--- config.mk ---
export PLATFORM = ihp-sg13g2
export DESIGN_NAME = split_sample_gen
export DESIGN_NICKNAME = d
export VERILOG_FILES = /design/src/rtl/split_sample_gen.sv
export SDC_FILE = /design/constraint.sdc
export NUM_CORES = 1
export LEC_CHECK = 0
export ABC_AREA = 1
export BUFFER_PORTS_ARGS = -buffer_cell sg13g2_buf_2
export CAP_MARGIN = 0
export CORE_AREA = 20 20 162 165
export CTS_BUF_LIST = sg13g2_buf_4
export DETAILED_ROUTE_END_ITERATION = 8
export DIE_AREA = 0 0 182 185
export GPL_ROUTABILITY_DRIVEN = 0
export PLACE_DENSITY_LB_ADDON = 0.1
export SYNTH_ARGS = -nofsm -noshare
export SYNTH_HDL_FRONTEND = slang
export SYNTH_SLANG_ARGS = --single-unit
--- constraint.sdc ---
create_clock -name clk -period 3.1 [get_ports clk]
set_input_delay 0.31 -clock clk [delete_from_list [all_inputs] [get_ports clk]]
set_output_delay 0.31 -clock clk [all_outputs]
set_load 0.02 [all_outputs]
--- src/rtl/split_sample_gen.sv ---
// split_sample_gen
//   Candidate-assignment generator that drives one split_N constraint checker.
//   It builds pseudo-random VEC_W-bit candidates from a 32-bit Galois LFSR, one
//   32-bit word per cycle, and presents each candidate to the checker for one
//   cycle. It retries until the checker accepts a candidate or MAX_TRIES
//   attempts have been used. An accepted vector is returned over a valid/ready
//   handshake.
//
// Parameters
//   VEC_W     : candidate width, a multiple of 32 (minimum 32)
//   MAX_TRIES : attempt budget per start, 1..65535
//   SEED      : LFSR reset value (a value of 0 is replaced by 1)
//
// Ports
//   clk, rst    : rising-edge clock, asynchronous active-high reset
//   start       : begin a search (honoured only while idle)
//   seed_load   : load seed_in into the LFSR (idle only, wins over start)
//   seed_in     : new LFSR seed (a value of 0 is replaced by 1)
//   cand        : candidate vector to the checker
//   cand_valid  : candidate is being checked this cycle
//   sat_in      : checker verdict for cand (looked at only while checking)
//   out_valid   : accepted vector available
//   out_ready   : consumer takes out_vec
//   out_vec     : accepted vector
//   out_tries   : attempts used, including the accepted one
//   busy        : search or hand-off in progress
//   fail        : one-cycle pulse when the budget runs out without success
module split_sample_gen #(
  parameter int unsigned VEC_W     = 64,
  parameter int unsigned MAX_TRIES = 256,
  parameter logic [31:0] SEED      = 32'hACE1_2468
) (
  input  logic             clk,
  input  logic             rst,
  input  logic             start,
  input  logic             seed_load,
  input  logic [31:0]      seed_in,
  output logic [VEC_W-1:0] cand,
  output logic             cand_valid,
  input  logic             sat_in,
  output logic             out_valid,
  input  logic             out_ready,
  output logic [VEC_W-1:0] out_vec,
  output logic [15:0]      out_tries,
  output logic             busy,
  output logic             fail
);

  localparam int unsigned WORDS = VEC_W / 32;
  localparam int unsigned IDX_W = (WORDS > 1) ? $clog2(WORDS) : 1;
  localparam logic [IDX_W-1:0] LAST_IDX = IDX_W'(WORDS - 1);
  localparam logic [31:0] LFSR_MASK = 32'h8020_0003;
  localparam logic [31:0] SEED_EFF  = (SEED == 32'h0) ? 32'h1 : SEED;
  localparam logic [15:0] TRY_LIMIT = 16'(MAX_TRIES);

  typedef enum logic [1:0] {
    S_IDLE,
    S_FILL,
    S_CHECK,
    S_OUT
  } state_t;

  state_t           state_q;
  state_t           state_d;
  logic             fail_d;
  logic [31:0]      lfsr_q;
  logic [31:0]      lfsr_next;
  logic [VEC_W-1:0] cand_q;
  logic [VEC_W-1:0] cand_shift;
  logic [15:0]      tries_q;
  logic [IDX_W-1:0] fill_idx_q;
  logic             fail_q;
  logic             fill_last;

  assign lfsr_next = {1'b0, lfsr_q[31:1]} ^ (lfsr_q[0] ? LFSR_MASK : 32'h0);
  assign fill_last = (fill_idx_q == LAST_IDX);

  // New words enter at the MSB end, so the first word generated ends up in
  // the least-significant 32 bits once the fill completes.
  generate
    if (WORDS == 1) begin : g_one_word
      assign cand_shift = lfsr_next;
    end else begin : g_multi_word
      assign cand_shift = {lfsr_next, cand_q[VEC_W-1:32]};
    end
  endgenerate

  // State register
  always_ff @(posedge clk or posedge rst) begin
    if (rst) begin
      state_q <= S_IDLE;
    end else begin
      state_q <= state_d;
    end
  end

  // Next-state logic; sat_in is only consulted in S_CHECK so an unknown
  // verdict elsewhere cannot disturb the state.
  always_comb begin
    state_d = state_q;
    fail_d  = 1'b0;
    case (state_q)
      S_IDLE: begin
        if (!seed_load && start) begin
          state_d = S_FILL;
        end
      end
      S_FILL: begin
        if (fill_last) begin
          state_d = S_CHECK;
        end
      end
      S_CHECK: begin
        if (sat_in) begin
          state_d = S_OUT;
        end else if (tries_q == TRY_LIMIT) begin
          state_d = S_IDLE;
          fail_d  = 1'b1;
        end else begin
          state_d = S_FILL;
        end
      end
      S_OUT: begin
        if (out_ready) begin
          state_d = S_IDLE;
        end
      end
      default: begin
        state_d = S_IDLE;
      end
    endcase
  end

  // Datapath: LFSR, candidate shift register, attempt counter, fail pulse
  always_ff @(posedge clk or posedge rst) begin
    if (rst) begin
      lfsr_q     <= SEED_EFF;
      cand_q     <= '0;
      tries_q    <= '0;
      fill_idx_q <= '0;
      fail_q     <= 1'b0;
    end else begin
      fail_q <= fail_d;
      case (state_q)
        S_IDLE: begin
          if (seed_load) begin
            lfsr_q <= (seed_in == 32'h0) ? 32'h1 : seed_in;
          end else if (start) begin
            tries_q    <= '0;
            fill_idx_q <= '0;
          end
        end
        S_FILL: begin
          cand_q <= cand_shift;
          lfsr_q <= lfsr_next;
          if (fill_last) begin
            // Index wraps here so a retry from S_CHECK starts a fresh fill.
            fill_idx_q <= '0;
            if (tries_q != '1) begin
              tries_q <= tries_q + 16'd1;
            end
          end else begin
            fill_idx_q <= fill_idx_q + 1'b1;
          end
        end
        default: begin
        end
      endcase
    end
  end

  // out_vec is the candidate register itself: it is frozen outside S_FILL,
  // so it already holds the accepted vector for the whole of S_OUT.
  assign cand       = cand_q;
  assign out_vec    = cand_q;
  assign out_tries  = tries_q;
  assign cand_valid = (state_q == S_CHECK);
  assign out_valid  = (state_q == S_OUT);
  assign busy       = (state_q != S_IDLE);
  assign fail       = fail_q;

endmodule

* After elaboration in Yosys (flattened, before gate mapping)
Index checks and enable logic that the tools add are counted.
** Operators by class
- Multiplexer cells :: 22
- Reduce and logical (&&, ||, !) cells :: 10
- Equal/unequal tests :: 12
- Add/sub/neg operators :: 2
- Bitwise gates (word level) :: 1
** Operator list (number)
- $mux 32 :: 3
- $mux 16 :: 4
- $pmux 32 s2 :: 1
- $logic_not 32->1 :: 1
- $pmux 16 s2 :: 1
- $xor 31x32->32 :: 1
- $add 16x1->16 const B :: 1
- $eq 16x9->1 const B :: 1
- $ne 16x16->1 const B :: 1
- $ne 2x2->1 const B :: 6
- $mux 2 :: 4
- $pmux 2 s4 :: 1
- $mux 1 :: 7
- $reduce_and 3->1 :: 2
- $reduce_and 5->1 :: 1
- $eq 2x2->1 const B :: 2
- $reduce_bool 2->1 :: 2
- $eq 2x1->1 const B :: 1
- $logic_not 2->1 :: 1
- $ne 2x1->1 const B :: 1
- $pmux 1 s2 :: 1
- $reduce_and 2->1 :: 1
- $add 1x1->1 const B :: 1
- $logic_and 1x1->1 :: 1
- $logic_not 1->1 :: 1
** Word-level totals
- Register bits after elaboration :: 116
- Output and inout port bits :: 148
- Logic and storage cells :: 53
- Input bits :: 38

* Depth between registers and ports, before layout
Gate-level depths: netlist of run 1.
- Depth after elaboration :: 4
- Mapped depth :: 13
- Gate-level depth less buffers :: 11

* Worst setup path before layout of run 1
No wires, ideal clock.
- Kind :: register to register
- Start point :: reg tries_q[0], in the netlist out_tries[0]
- End point :: reg tries_q[9], in the netlist out_tries[9]
- Data required time :: 2981 ps
- Slack :: 1570 ps
- Stages on the path, launching flop included :: 13
- Arrival :: 1411 ps
- Clock period less this slack :: 1530 ps
- Setup time :: 119 ps
- Cells stage by stage :: dfrbpq_1 > nand2_2 > nor3_2 > nand4_1 > nor3_2 > nand4_1 > nor3_2 > nand3_1 > buf_4 > nand2_2 > buf_8 > nand2_2 > nand2_2
** On the way
- Longest elaborated chain between the ends :: 4
- Elaborated cells between the ends (all ways) :: 7
- Those cells by class :: add/sub: 1; eq/ne: 2; mux: 3; reduce/logical: 1
** RTL lines
- from (decl) :: RTL line 70 : logic [15:0] tries_q;
- from (signal assigned) :: RTL line 160 : tries_q <= tries_q + 16'd1;
- $add 16x1->16 :: RTL line 160
- $mux 16 :: RTL line 159 : if (tries_q != '1) begin
- $mux 16 :: RTL line 156 : if (fill_last) begin
- $pmux 16 s2 :: RTL line 144 : case (state_q)
Parallel ways exist; a longest one is shown, timed or not. The select of a mux whose other input is x is not followed.
A chain may end at the register's enable or synchronous reset.

* Worst setup path in the final report of run 1
- Start point :: reg tries_q[1], in the netlist out_tries[1]
- End point :: reg tries_q[1], in the netlist out_tries[1]
The elaborated chain is that of the path after synthesis.

==> results of run 1 <==
-- tightest hold or removal path: cells and delay by family --
kind	cells	cell delay [ns]
and+or+nand+nor	2	0.11
buffers and inverters	1	0.07
-- cell type report --
type	instances	area, um2	area share, %
timing repair buffer	239	2072	17.25
sequential	116	5683	47.30
inverter	69	377.4	3.142
clock buffer	49	711.2	5.921
clock inverter	12	65.32	0.5437
multi-input combinational	361	3104	25.84
-- routing by layer --
metal	part of all wire (%)	up-vias	track usage, %
Metal5	0	-	0
Metal4	1.6	0	0
Metal3	47	78	14.38
Metal2	51	2117	20.61
Metal1	-	2491	-
-- sequential cells by signal, indices dropped and copies added (netlist names) --
| signal | count |
|---|---|
| cand | 64 |
| lfsr_q | 32 |
| out_tries | 16 |
| state_q | 2 |
| fail | 1 |
| fill_idx_q | 1 |
-- report_power, final --
part	switching, mW	internal (mW)
Sequential	0.259	2.95
Clock	0.421	0.586
Combinational	1.51	0.808
Total	2.19	4.35
-- worst paths after layout --
check / from / end / slack (ns)
max: out_tries[1] / out_tries[1] / 1.04
min: seed_in[28] / lfsr_q[28] / 0.15
max reg2reg: out_tries[1] / out_tries[1] / 1.04
min reg2reg: lfsr_q[17] / cand[48] / 0.30
max in group asynchronous: rst / cand[19] / 2.08
min in group asynchronous: rst / cand[36] / 0.25
-- per-stage QoR --
stage | hold slack [ns] | std cells | instance area (um2) | setup WS, ns | util, %
after floorplan | 0.2782 | 639 | 9870 | 0.5934 | -
after global placement | 0.2920 | 785 | 11240 | 1.164 | 56.74
after detailed placement | 0.2949 | 785 | 11240 | 1.078 | 56.74
after CTS | 0.1375 | 846 | 12010 | 1.058 | 60.66
after global routing | 0.1158 | 846 | 12010 | 0.8090 | 60.66
final | 0.1526 | 846 | 12010 | 1.041 | 60.66
-- layout by cell type, fill, tap and decap left out, drive strengths merged --
master and instances:
nand2b 4, or4 1, and2 1, nand4 4
dfrbpq 116, buf 288, nand3 50, a22oi 3
nor3 20, nor2 63, o21ai 50, a21o 1
nand2 116, a21oi 36, inv 81, nor2b 3
nor4 9
-- cells by family (layout without fill, tap and decap cells) --
logic type,after synthesis,count (layout),share of synthesized area [%]
flip-flops,116,116,57.57
AO/OA/AOI/OAI,90,90,8.363
AND/OR/NAND/NOR,271,271,23.09
buffers and inverters,162,369,10.97
==> impl_metrics.json, run 1 <==
{
  "grt_overflow_total": 0,
  "peakVddDrop_v": 0.006212,
  "netlist_top_cells_area": "dfrbpq_1, nand2_1, buf_1, nand3_1, o21ai_1",
  "cts_tree": "done",
  "worst_slew_pin_slew_ns": 0.2706,
  "drive_gt1_share_pct": 31.21,
  "arrival_ns": 2.31,
  "drt_first_pass_iters": 4,
  "post-cts-setup-buffer-count": 0,
  "vias_per_cell": 5.539,
  "drc_errors": 0,
  "syn2layout_area_growth_pct": 21.71,
  "fmax_mhz": 485.7,
  "drt-initial-drc-count": 209,
  "yosysMostFrequentCell": "dfrbpq_1",
  "syn_inst": 639,
  "io_buffer_count": 185,
  "synth_warnings": 1,
  "cap_violations": 0,
  "die_w_um": 182,
  "hold_depth": 3,
  "grt_start_max_net_pins": 17,
  "synth_commonest_cells": "dfrbpq_1, nand2_1, buf_1",
  "cp_common_cell": "nand2_2",
  "clk_path_buf_depth": 3,
  "critPathMaxStageDelay_ns": 0.28,
  "wl_per_cell_um": 25.75,
  "postSynthAreaPerCell_um2": 15.45,
  "post_cts_resized": 0,
  "die_area_um2": 33670,
  "clk_pin_slew_worst_paths_ns": 0.04,
  "critPathRequiredTime_ns": 3.35,
  "ys_seq_area_share_pct": 57.57,
  "cp_slowest_cell": "buf_1",
  "drt-total-wl_um": 21790,
  "p_leak_nw": 553.6,
  "hold_buffers": 0,
  "slew_violations": 0,
  "cts_sinks": 116,
  "end_kind": "register",
  "synth_area_um2": 9870,
  "violations": "max-fanout violations",
  "ys_types": 24,
  "relSlewSlack_pct": 89.21,
  "fin_nets": 874,
  "total_power_mw": 6.534,
  "tns_ns": 0,
  "hold_viol_final": 0,
  "grtUsageTotal_pct": 8.560,
  "io_pins": 186,
  "start_util_pct": 49.84,
  "critPathKind": "register to register",
  "synth.net_count": 677,
  "period_share_pct": 66.42,
  "drt-metal2-wl_um": 11170,
  "num_rows": 37,
  "antenna_found_initial": 0,
  "clock_latency_ns": 0.38,
  "synth_ff_type": "dfrbpq_1",
  "setup_viol": 0,
  "die_h_um": 185,
  "holdCritPathClass": "input pin to register",
  "drv_fanout": 1,
  "cp.buffers_inverters": 1,
  "outcome": "finished with violations",
  "ff2ff_path_depth": 11,
  "startpoint_type": "register",
  "ys_ff_latch": 116,
  "period_minus_slack_ns": 2.059,
  "dp_hpwl_um": 17170,
  "vias": 4686,
  "cts_buffers": 49,
  "cp_max_fo": 8,
  "wl_metal3_um": 10270,
  "nWellTaps": 0,
  "antenna_cells": 0,
  "path_cells": "nand2_2 -> nor3_2 -> nand4_1 -> nor3_2 -> nand4_1 -> nor3_2 -> nand3_1 -> nand2_2 -> buf_1 -> nand2_2 -> nand2_2",
  "nFillCells": 1083,
  "skew_ns": 0.01232,
  "coreArea_um2": 19800,
  "cp.depth": 11,
  "grt_pass1_vias": 4980,
  "routed-wl-metal4_um": 352,
  "grt_pass1_wl_um": 33060,
  "ant_nets": 0,
  "synth_top_area_cell": "dfrbpq_1",
  "synth_top_cell_area_share_pct": 57.57,
  "cts_max_level": 5,
  "cp_top_family": "simple AND/OR/NAND/NOR gates",
  "power_density_nw_per_um2": 543.9,
  "grt_setup_unrepaired": "false",
  "cts-root-buf": "buf_4"
}
(Power assumes the default switching activity.)
==> inputs of run 2 (changes only) <==
- ABC_AREA: 1 -> 0
- CORE_AREA: 20 20 162 165 -> 20 20 168 171
- DIE_AREA: 0 0 182 185 -> 0 0 188 191
- clock period: 3.1 -> 1.8 ns (I/O delays scaled with it)
==> impl_metrics.json, run 2 <==
{
  "outcome": "finished with violations",
  "violations": "max-fanout violations",
  "period_minus_slack_ns": 1.353,
  "io_pins": 186,
  "fmax_mhz": 738.9,
  "critPathRequiredTime_ns": 2.06,
  "layout_common_cells": "buf_2, dfrbpq_1, o21ai_1",
  "startpoint_type": "register",
  "regArea_um2": 5683,
  "cts_sinks": 116,
  "die_area_um2": 35910,
  "ys_types": 28,
  "synth.net_count": 632,
  "cp.buffers_inverters": 4,
  "fin_nets": 830,
  "cts-root-buf": "buf_4",
  "syn_inst": 594,
  "cts_max_level": 5,
  "syn2layout_area_growth_pct": 20.52,
  "die_h_um": 191,
  "top_usage_layer": "Metal2",
  "ant_nets": 0,
  "hold-worst-slack_ns": 0.02709,
  "cp_max_fo": 8,
  "wl_per_cell_um": 28.95,
  "power.switching_mw": 3.964,
  "synth_warnings": 1,
  "synth_commonest_cells": "dfrbpq_1, buf_1, o21ai_1",
  "multiInputGateArea_um2": 3562,
  "ys_ff_latch": 116,
  "postSynthAreaPerCell_um2": 17.32,
  "path_cells": "buf_1 -> nand2b_1 -> buf_2 -> buf_2 -> buf_1 -> mux2_1",
  "cts_buffers": 49,
  "cp_slowest_cell": "dfrbpq_1",
  "final_core_util_pct": 56.88,
  "cp_top_family": "buffers and inverters",
  "ys_seq_area_share_pct": 55.25,
  "antenna_cells": 0,
  "cap_violations": 0,
  "start_util_pct": 47.19,
  "tns_ns": 0,
  "vias": 4748,
  "drt-initial-drc-count": 255,
  "drt-total-wl_um": 23220,
  "num_rows": 39,
  "io_buffer_count": 185,
  "clk_path_buf_depth": 3,
  "dp_hpwl_um": 18090,
  "grt_util_metal3_pct": 13.47,
  "synth_top_area_cell": "dfrbpq_1",
  "drt_first_pass_iters": 4,
  "drv_fanout": 1,
  "nFillCells": 1226,
  "seqPwrFrac_pct": 49.2,
  "grt_start_max_net_pins": 17,
  "drc_errors": 0,
  "worst_slew_pin_slew_ns": 0.3672,
  "synth_ff_type": "dfrbpq_1",
  "globalRoutemetal2Util_pct": 21.88,
  "coreArea_um2": 21790,
  "critPathMaxStageDelay_ns": 0.26,
  "yosysMostFrequentCell": "dfrbpq_1",
  "hold_buffers": 1,
  "hold_viol_final": 0,
  "total_power_mw": 12.07,
  "pwr-share-clk_pct": 14.3,
  "period_share_pct": 75.19,
  "clk_pin_slew_worst_paths_ns": 0.03,
  "post-cts-setup-buffer-count": 0,
  "grt_pass1_wl_um": 34840,
  "power_density_nw_per_um2": 973.8,
  "critPathKind": "register to register",
  "peakVddDrop_v": 0.01188,
  "final_common_cell": "buf_2",
  "skew_ns": 0.01002,
  "grtUsageTotal_pct": 8.585,
  "end_kind": "register",
  "synth_area_um2": 10290,
  "setup_viol": 0,
  "slew_violations": 0,
  "p_int_mw": 8.106,
  "nWellTaps": 0,
  "use_metal4_pct": 0,
  "holdCritPathClass": "input pin to register",
  "antenna_found_initial": 0,
  "pwr-share-comb_pct": 36.5,
  "clock_latency_ns": 0.38,
  "post_cts_resized": 0,
  "grt_setup_unrepaired": "false",
  "netlist_top_cells_area": "dfrbpq_1, mux2_1, buf_1, o21ai_1, nand2_1",
  "arrival_ns": 1.61,
  "die_w_um": 188,
  "p_sw_share_pct": 32.84,
  "cts_tree": "done",
  "grt_overflow_total": 0,
  "drive_gt1_share_pct": 29.68,
  "largest_reg_flops": 64,
  "p_leak_nw": 653.7,
  "grt_pass1_vias": 4871,
  "relSlewSlack_pct": 85.35,
  "vias_per_cell": 5.920,
  "synth_top_cell_area_share_pct": 55.25
}
-- run 2: routing by layer --
layer	routed length [um]	share of wire, %	vias up
Metal1	-	-	2471
Metal2	12440	54	2204
Metal3	10340	45	73
Metal4	437	1.9	0
Metal5	0	0	-
-- run 2: kinds of logic after synthesis --
logic type,count (synthesis),synth area share [%]
compound gates,126,11.93
xor+xnor,3,0.4234
buf+inv,135,10.13
flops,116,55.25
mux,44,7.762
simple gates,170,14.50
-- run 2: worst reg2reg max path, stage delays in order (launching register included) --
cell	delay, ns
dfrbpq_1	0.26
buf_1	0.17
nand2b_1	0.13
buf_2	0.14
buf_2	0.14
buf_1	0.19
mux2_1	0.20
-- run 2: final timing paths --
| check | startpoint | end | slack, ns | depth (start not counted) |
|---|---|---|---|---|
| max | state_q[1] | cand[8] | 0.45 | 6 |
| min | seed_in[22] | lfsr_q[22] | 0.03 | 4 |
| max reg2reg | state_q[1] | cand[8] | 0.45 | 6 |
| min reg2reg | lfsr_q[30] | lfsr_q[29] | 0.29 | 1 |
| max in group asynchronous | rst | cand[25] | 1.19 | 4 |
| min in group asynchronous | rst | cand[23] | 0.08 | 2 |
-- run 2: power groups by stage --
stage | registers, mW | clock network (mW) | logic (mW)
after floorplan | 6.15 | 0 | 2.74
after global placement | 5.95 | 0 | 4.39
after detailed placement | 5.98 | 0 | 4.44
after CTS | 5.96 | 1.76 | 4.46
after global routing | 6.08 | 1.90 | 4.79
final | 5.94 | 1.73 | 4.40
-- run 2: cell type report --
cell class | instances | share of cell area, %
clock buffers | 49 | 5.738
clock inverters | 12 | 0.5269
inverters | 27 | 1.200
multi-input cells | 343 | 28.73
flip-flops and latches | 116 | 45.84
repair buffers | 255 | 17.96
-- run 2: through the flow --
stage / cell area, um2 / setup WS [ns] / cells
floorplan: 10290 / 0.3953 / 594
global placement: 11550 / 0.4631 / 737
detailed placement: 11550 / 0.4281 / 737
CTS: 12350 / 0.4222 / 799
global route: 12400 / 0.3064 / 802
finish: 12400 / 0.4466 / 802
==> inputs of run 3 (changes only) <==
- clock period: 1.8 -> 1.1 ns (I/O delays scaled with it)
==> impl_metrics.json, run 3 (synthesis gave the netlist of run 2 again) <==
{
  "layout_common_cells": "buf_2, dfrbpq_1, buf_1",
  "clk_path_buf_depth": 3,
  "syn2layout_area_growth_pct": 28.22,
  "grt_pass1_wl_um": 35820,
  "worst_slew_pin_slew_ns": 0.2666,
  "skew_ns": 0.008069,
  "critPathKind": "register to register",
  "drc_errors": 0,
  "drive_gt1_share_pct": 33.37,
  "largest_reg_flops": 64,
  "io_buffer_count": 185,
  "period_share_pct": 98.42,
  "r2r_start": "out_tries[0]",
  "relSlewSlack_pct": 89.37,
  "ff2ff_path_depth": 6,
  "grt_setup_unrepaired": "true",
  "ant_nets": 0,
  "antenna_found_initial": 0,
  "cts_tree": "done",
  "cap_violations": 0,
  "die_area_um2": 35910,
  "startpoint_type": "register",
  "final_common_cell": "buf_2",
  "holdCritPathClass": "input pin to register",
  "dp_cells": 768,
  "clock_latency_ns": 0.37,
  "violations": "max-fanout violations",
  "top_usage_layer": "Metal2",
  "drt-initial-drc-count": 278,
  "cp_max_fo": 6,
  "grt_overflow_total": 0,
  "cts_sinks": 116,
  "grt_start_max_net_pins": 17,
  "critPathRequiredTime_ns": 1.34,
  "endpoint": "out_tries[13]",
  "path_cells": "nand4_1 -> buf_2 -> buf_1 -> nor4_2 -> mux2_1 -> o21ai_1",
  "use_metal4_pct": 0,
  "cp.depth": 6,
  "stdcell_count": 857,
  "clk_pin_slew_worst_paths_ns": 0.04,
  "nFillCells": 1150,
  "wl_per_cell_um": 27.86,
  "hold_viol_final": 0,
  "die_h_um": 191,
  "nWellTaps": 0,
  "cts_max_level": 5,
  "vias_per_cell": 5.868,
  "cts_buffers": 49,
  "die_w_um": 188,
  "fin_nets": 885,
  "cp_slowest_cell": "dfrbpq_2",
  "hold-worst-slack_ns": 0.02181,
  "dp_hpwl_um": 18470,
  "slew_violations": 0,
  "period_minus_slack_ns": 1.083,
  "setup_viol": 0,
  "arrival_ns": 1.33,
  "coreArea_um2": 21790,
  "num_rows": 39,
  "cp.buffers_inverters": 2,
  "grt_util_metal3_pct": 14.05,
  "drt-total-wl_um": 23880,
  "critPathMaxStageDelay_ns": 0.19,
  "vias": 5029,
  "drt_first_pass_iters": 4,
  "power_density_nw_per_um2": 1542,
  "r2r_end": "out_tries[13]",
  "hp-start": "seed_in[23]",
  "globalRoutemetal2Util_pct": 21.85,
  "p_leak_nw": 625.6,
  "cts-root-buf": "buf_4",
  "io_pins": 186,
  "reg2reg_slack_ns": 0.02,
  "antenna_cells": 0,
  "drv_fanout": 1,
  "cp_top_family": "simple AND/OR/NAND/NOR gates",
  "end_kind": "register",
  "cp-startpoint": "out_tries[0]",
  "fmax_mhz": 923.7,
  "start_util_pct": 47.19,
  "outcome": "finished with violations",
  "peakVddDrop_v": 0.01419,
  "grt_pass1_vias": 5134,
  "grtUsageTotal_pct": 8.746
}
==> run 3: changes by cell type in the layout (fill, tap and decap cells not counted), sizes merged <==
cell,change
buf,+43
dlygate4sd3,+12
==> run 3: what timing repair did <==
action / in CTS / in global routing
resized for setup: 9 / 18
pin swaps: 0 / 9
hold buffers: 15 / 1
endpoints found under the setup margin: 7 / 27
setup buffers: 0 / 12
endpoints found under the hold margin: 17 / 1
==> run 3: worst reg2reg max path, stage delays in order (launching register included) <==
cell and delay, ns:
dfrbpq_2 0.19, nand4_1 0.15, buf_2 0.15, buf_1 0.09, nor4_2 0.15, mux2_1 0.19, o21ai_1 0.04
==> run 3: metrics by stage <==
| stage | instance area [um2] | util (%) | worst slack [ns] | setup TNS [ns] | total power, mW |
|---|---|---|---|---|---|
| CTS | 12980 | 59.56 | -0.003561 | -0.003561 | 20.29 |
| floorplan | 10290 | - | 0.001100 | 0 | 14.55 |
| global placement | 11910 | 54.63 | 0.02974 | 0 | 17.22 |
| global route | 13190 | 60.51 | -0.02332 | -0.1012 | 21.52 |
| detailed placement | 11910 | 54.66 | -0.01723 | -0.02847 | 17.34 |
| finish | 13190 | 60.51 | 0.01741 | 0 | 20.34 |
==> run 3: area by class of cell <==
cell class              count  area [um2]  area share, %
flip-flops and latches    116        5694          43.17
inverters                  27       156.0          1.183
clock buffers              49       711.2          5.393
multi-input cells         343        3623          27.47
repair buffers            310        2939          22.29
clock inverters            12       65.32         0.4953
==> run 3: layer usage <==
layer / vias up / part of all wire, % / routed length (um)
Metal5: - / 0 / 0
Metal4: 0 / 1.8 / 431
Metal3: 99 / 45 / 10800
Metal2: 2352 / 53 / 12640
Metal1: 2578 / - / -
==> run 3: power by group <==
group | internal [mW] | switching (mW)
Combinational | 3.50 | 4.41
Clock | 1.65 | 1.20
Sequential | 8.56 | 1.02
==> run 3: worst min-delay path by stage <==
stage,endpoint,cells after the start,slack [ns]
6_report,lfsr_q[23],4,0.02
5_1_grt,lfsr_q[17],4,0.01
4_1_cts,state_q[0],4,0.002
3_5_place_dp,lfsr_q[29],1,0.28
3_3_place_gp,lfsr_q[29],1,0.27
2_1_floorplan,lfsr_q[0],2,0.23
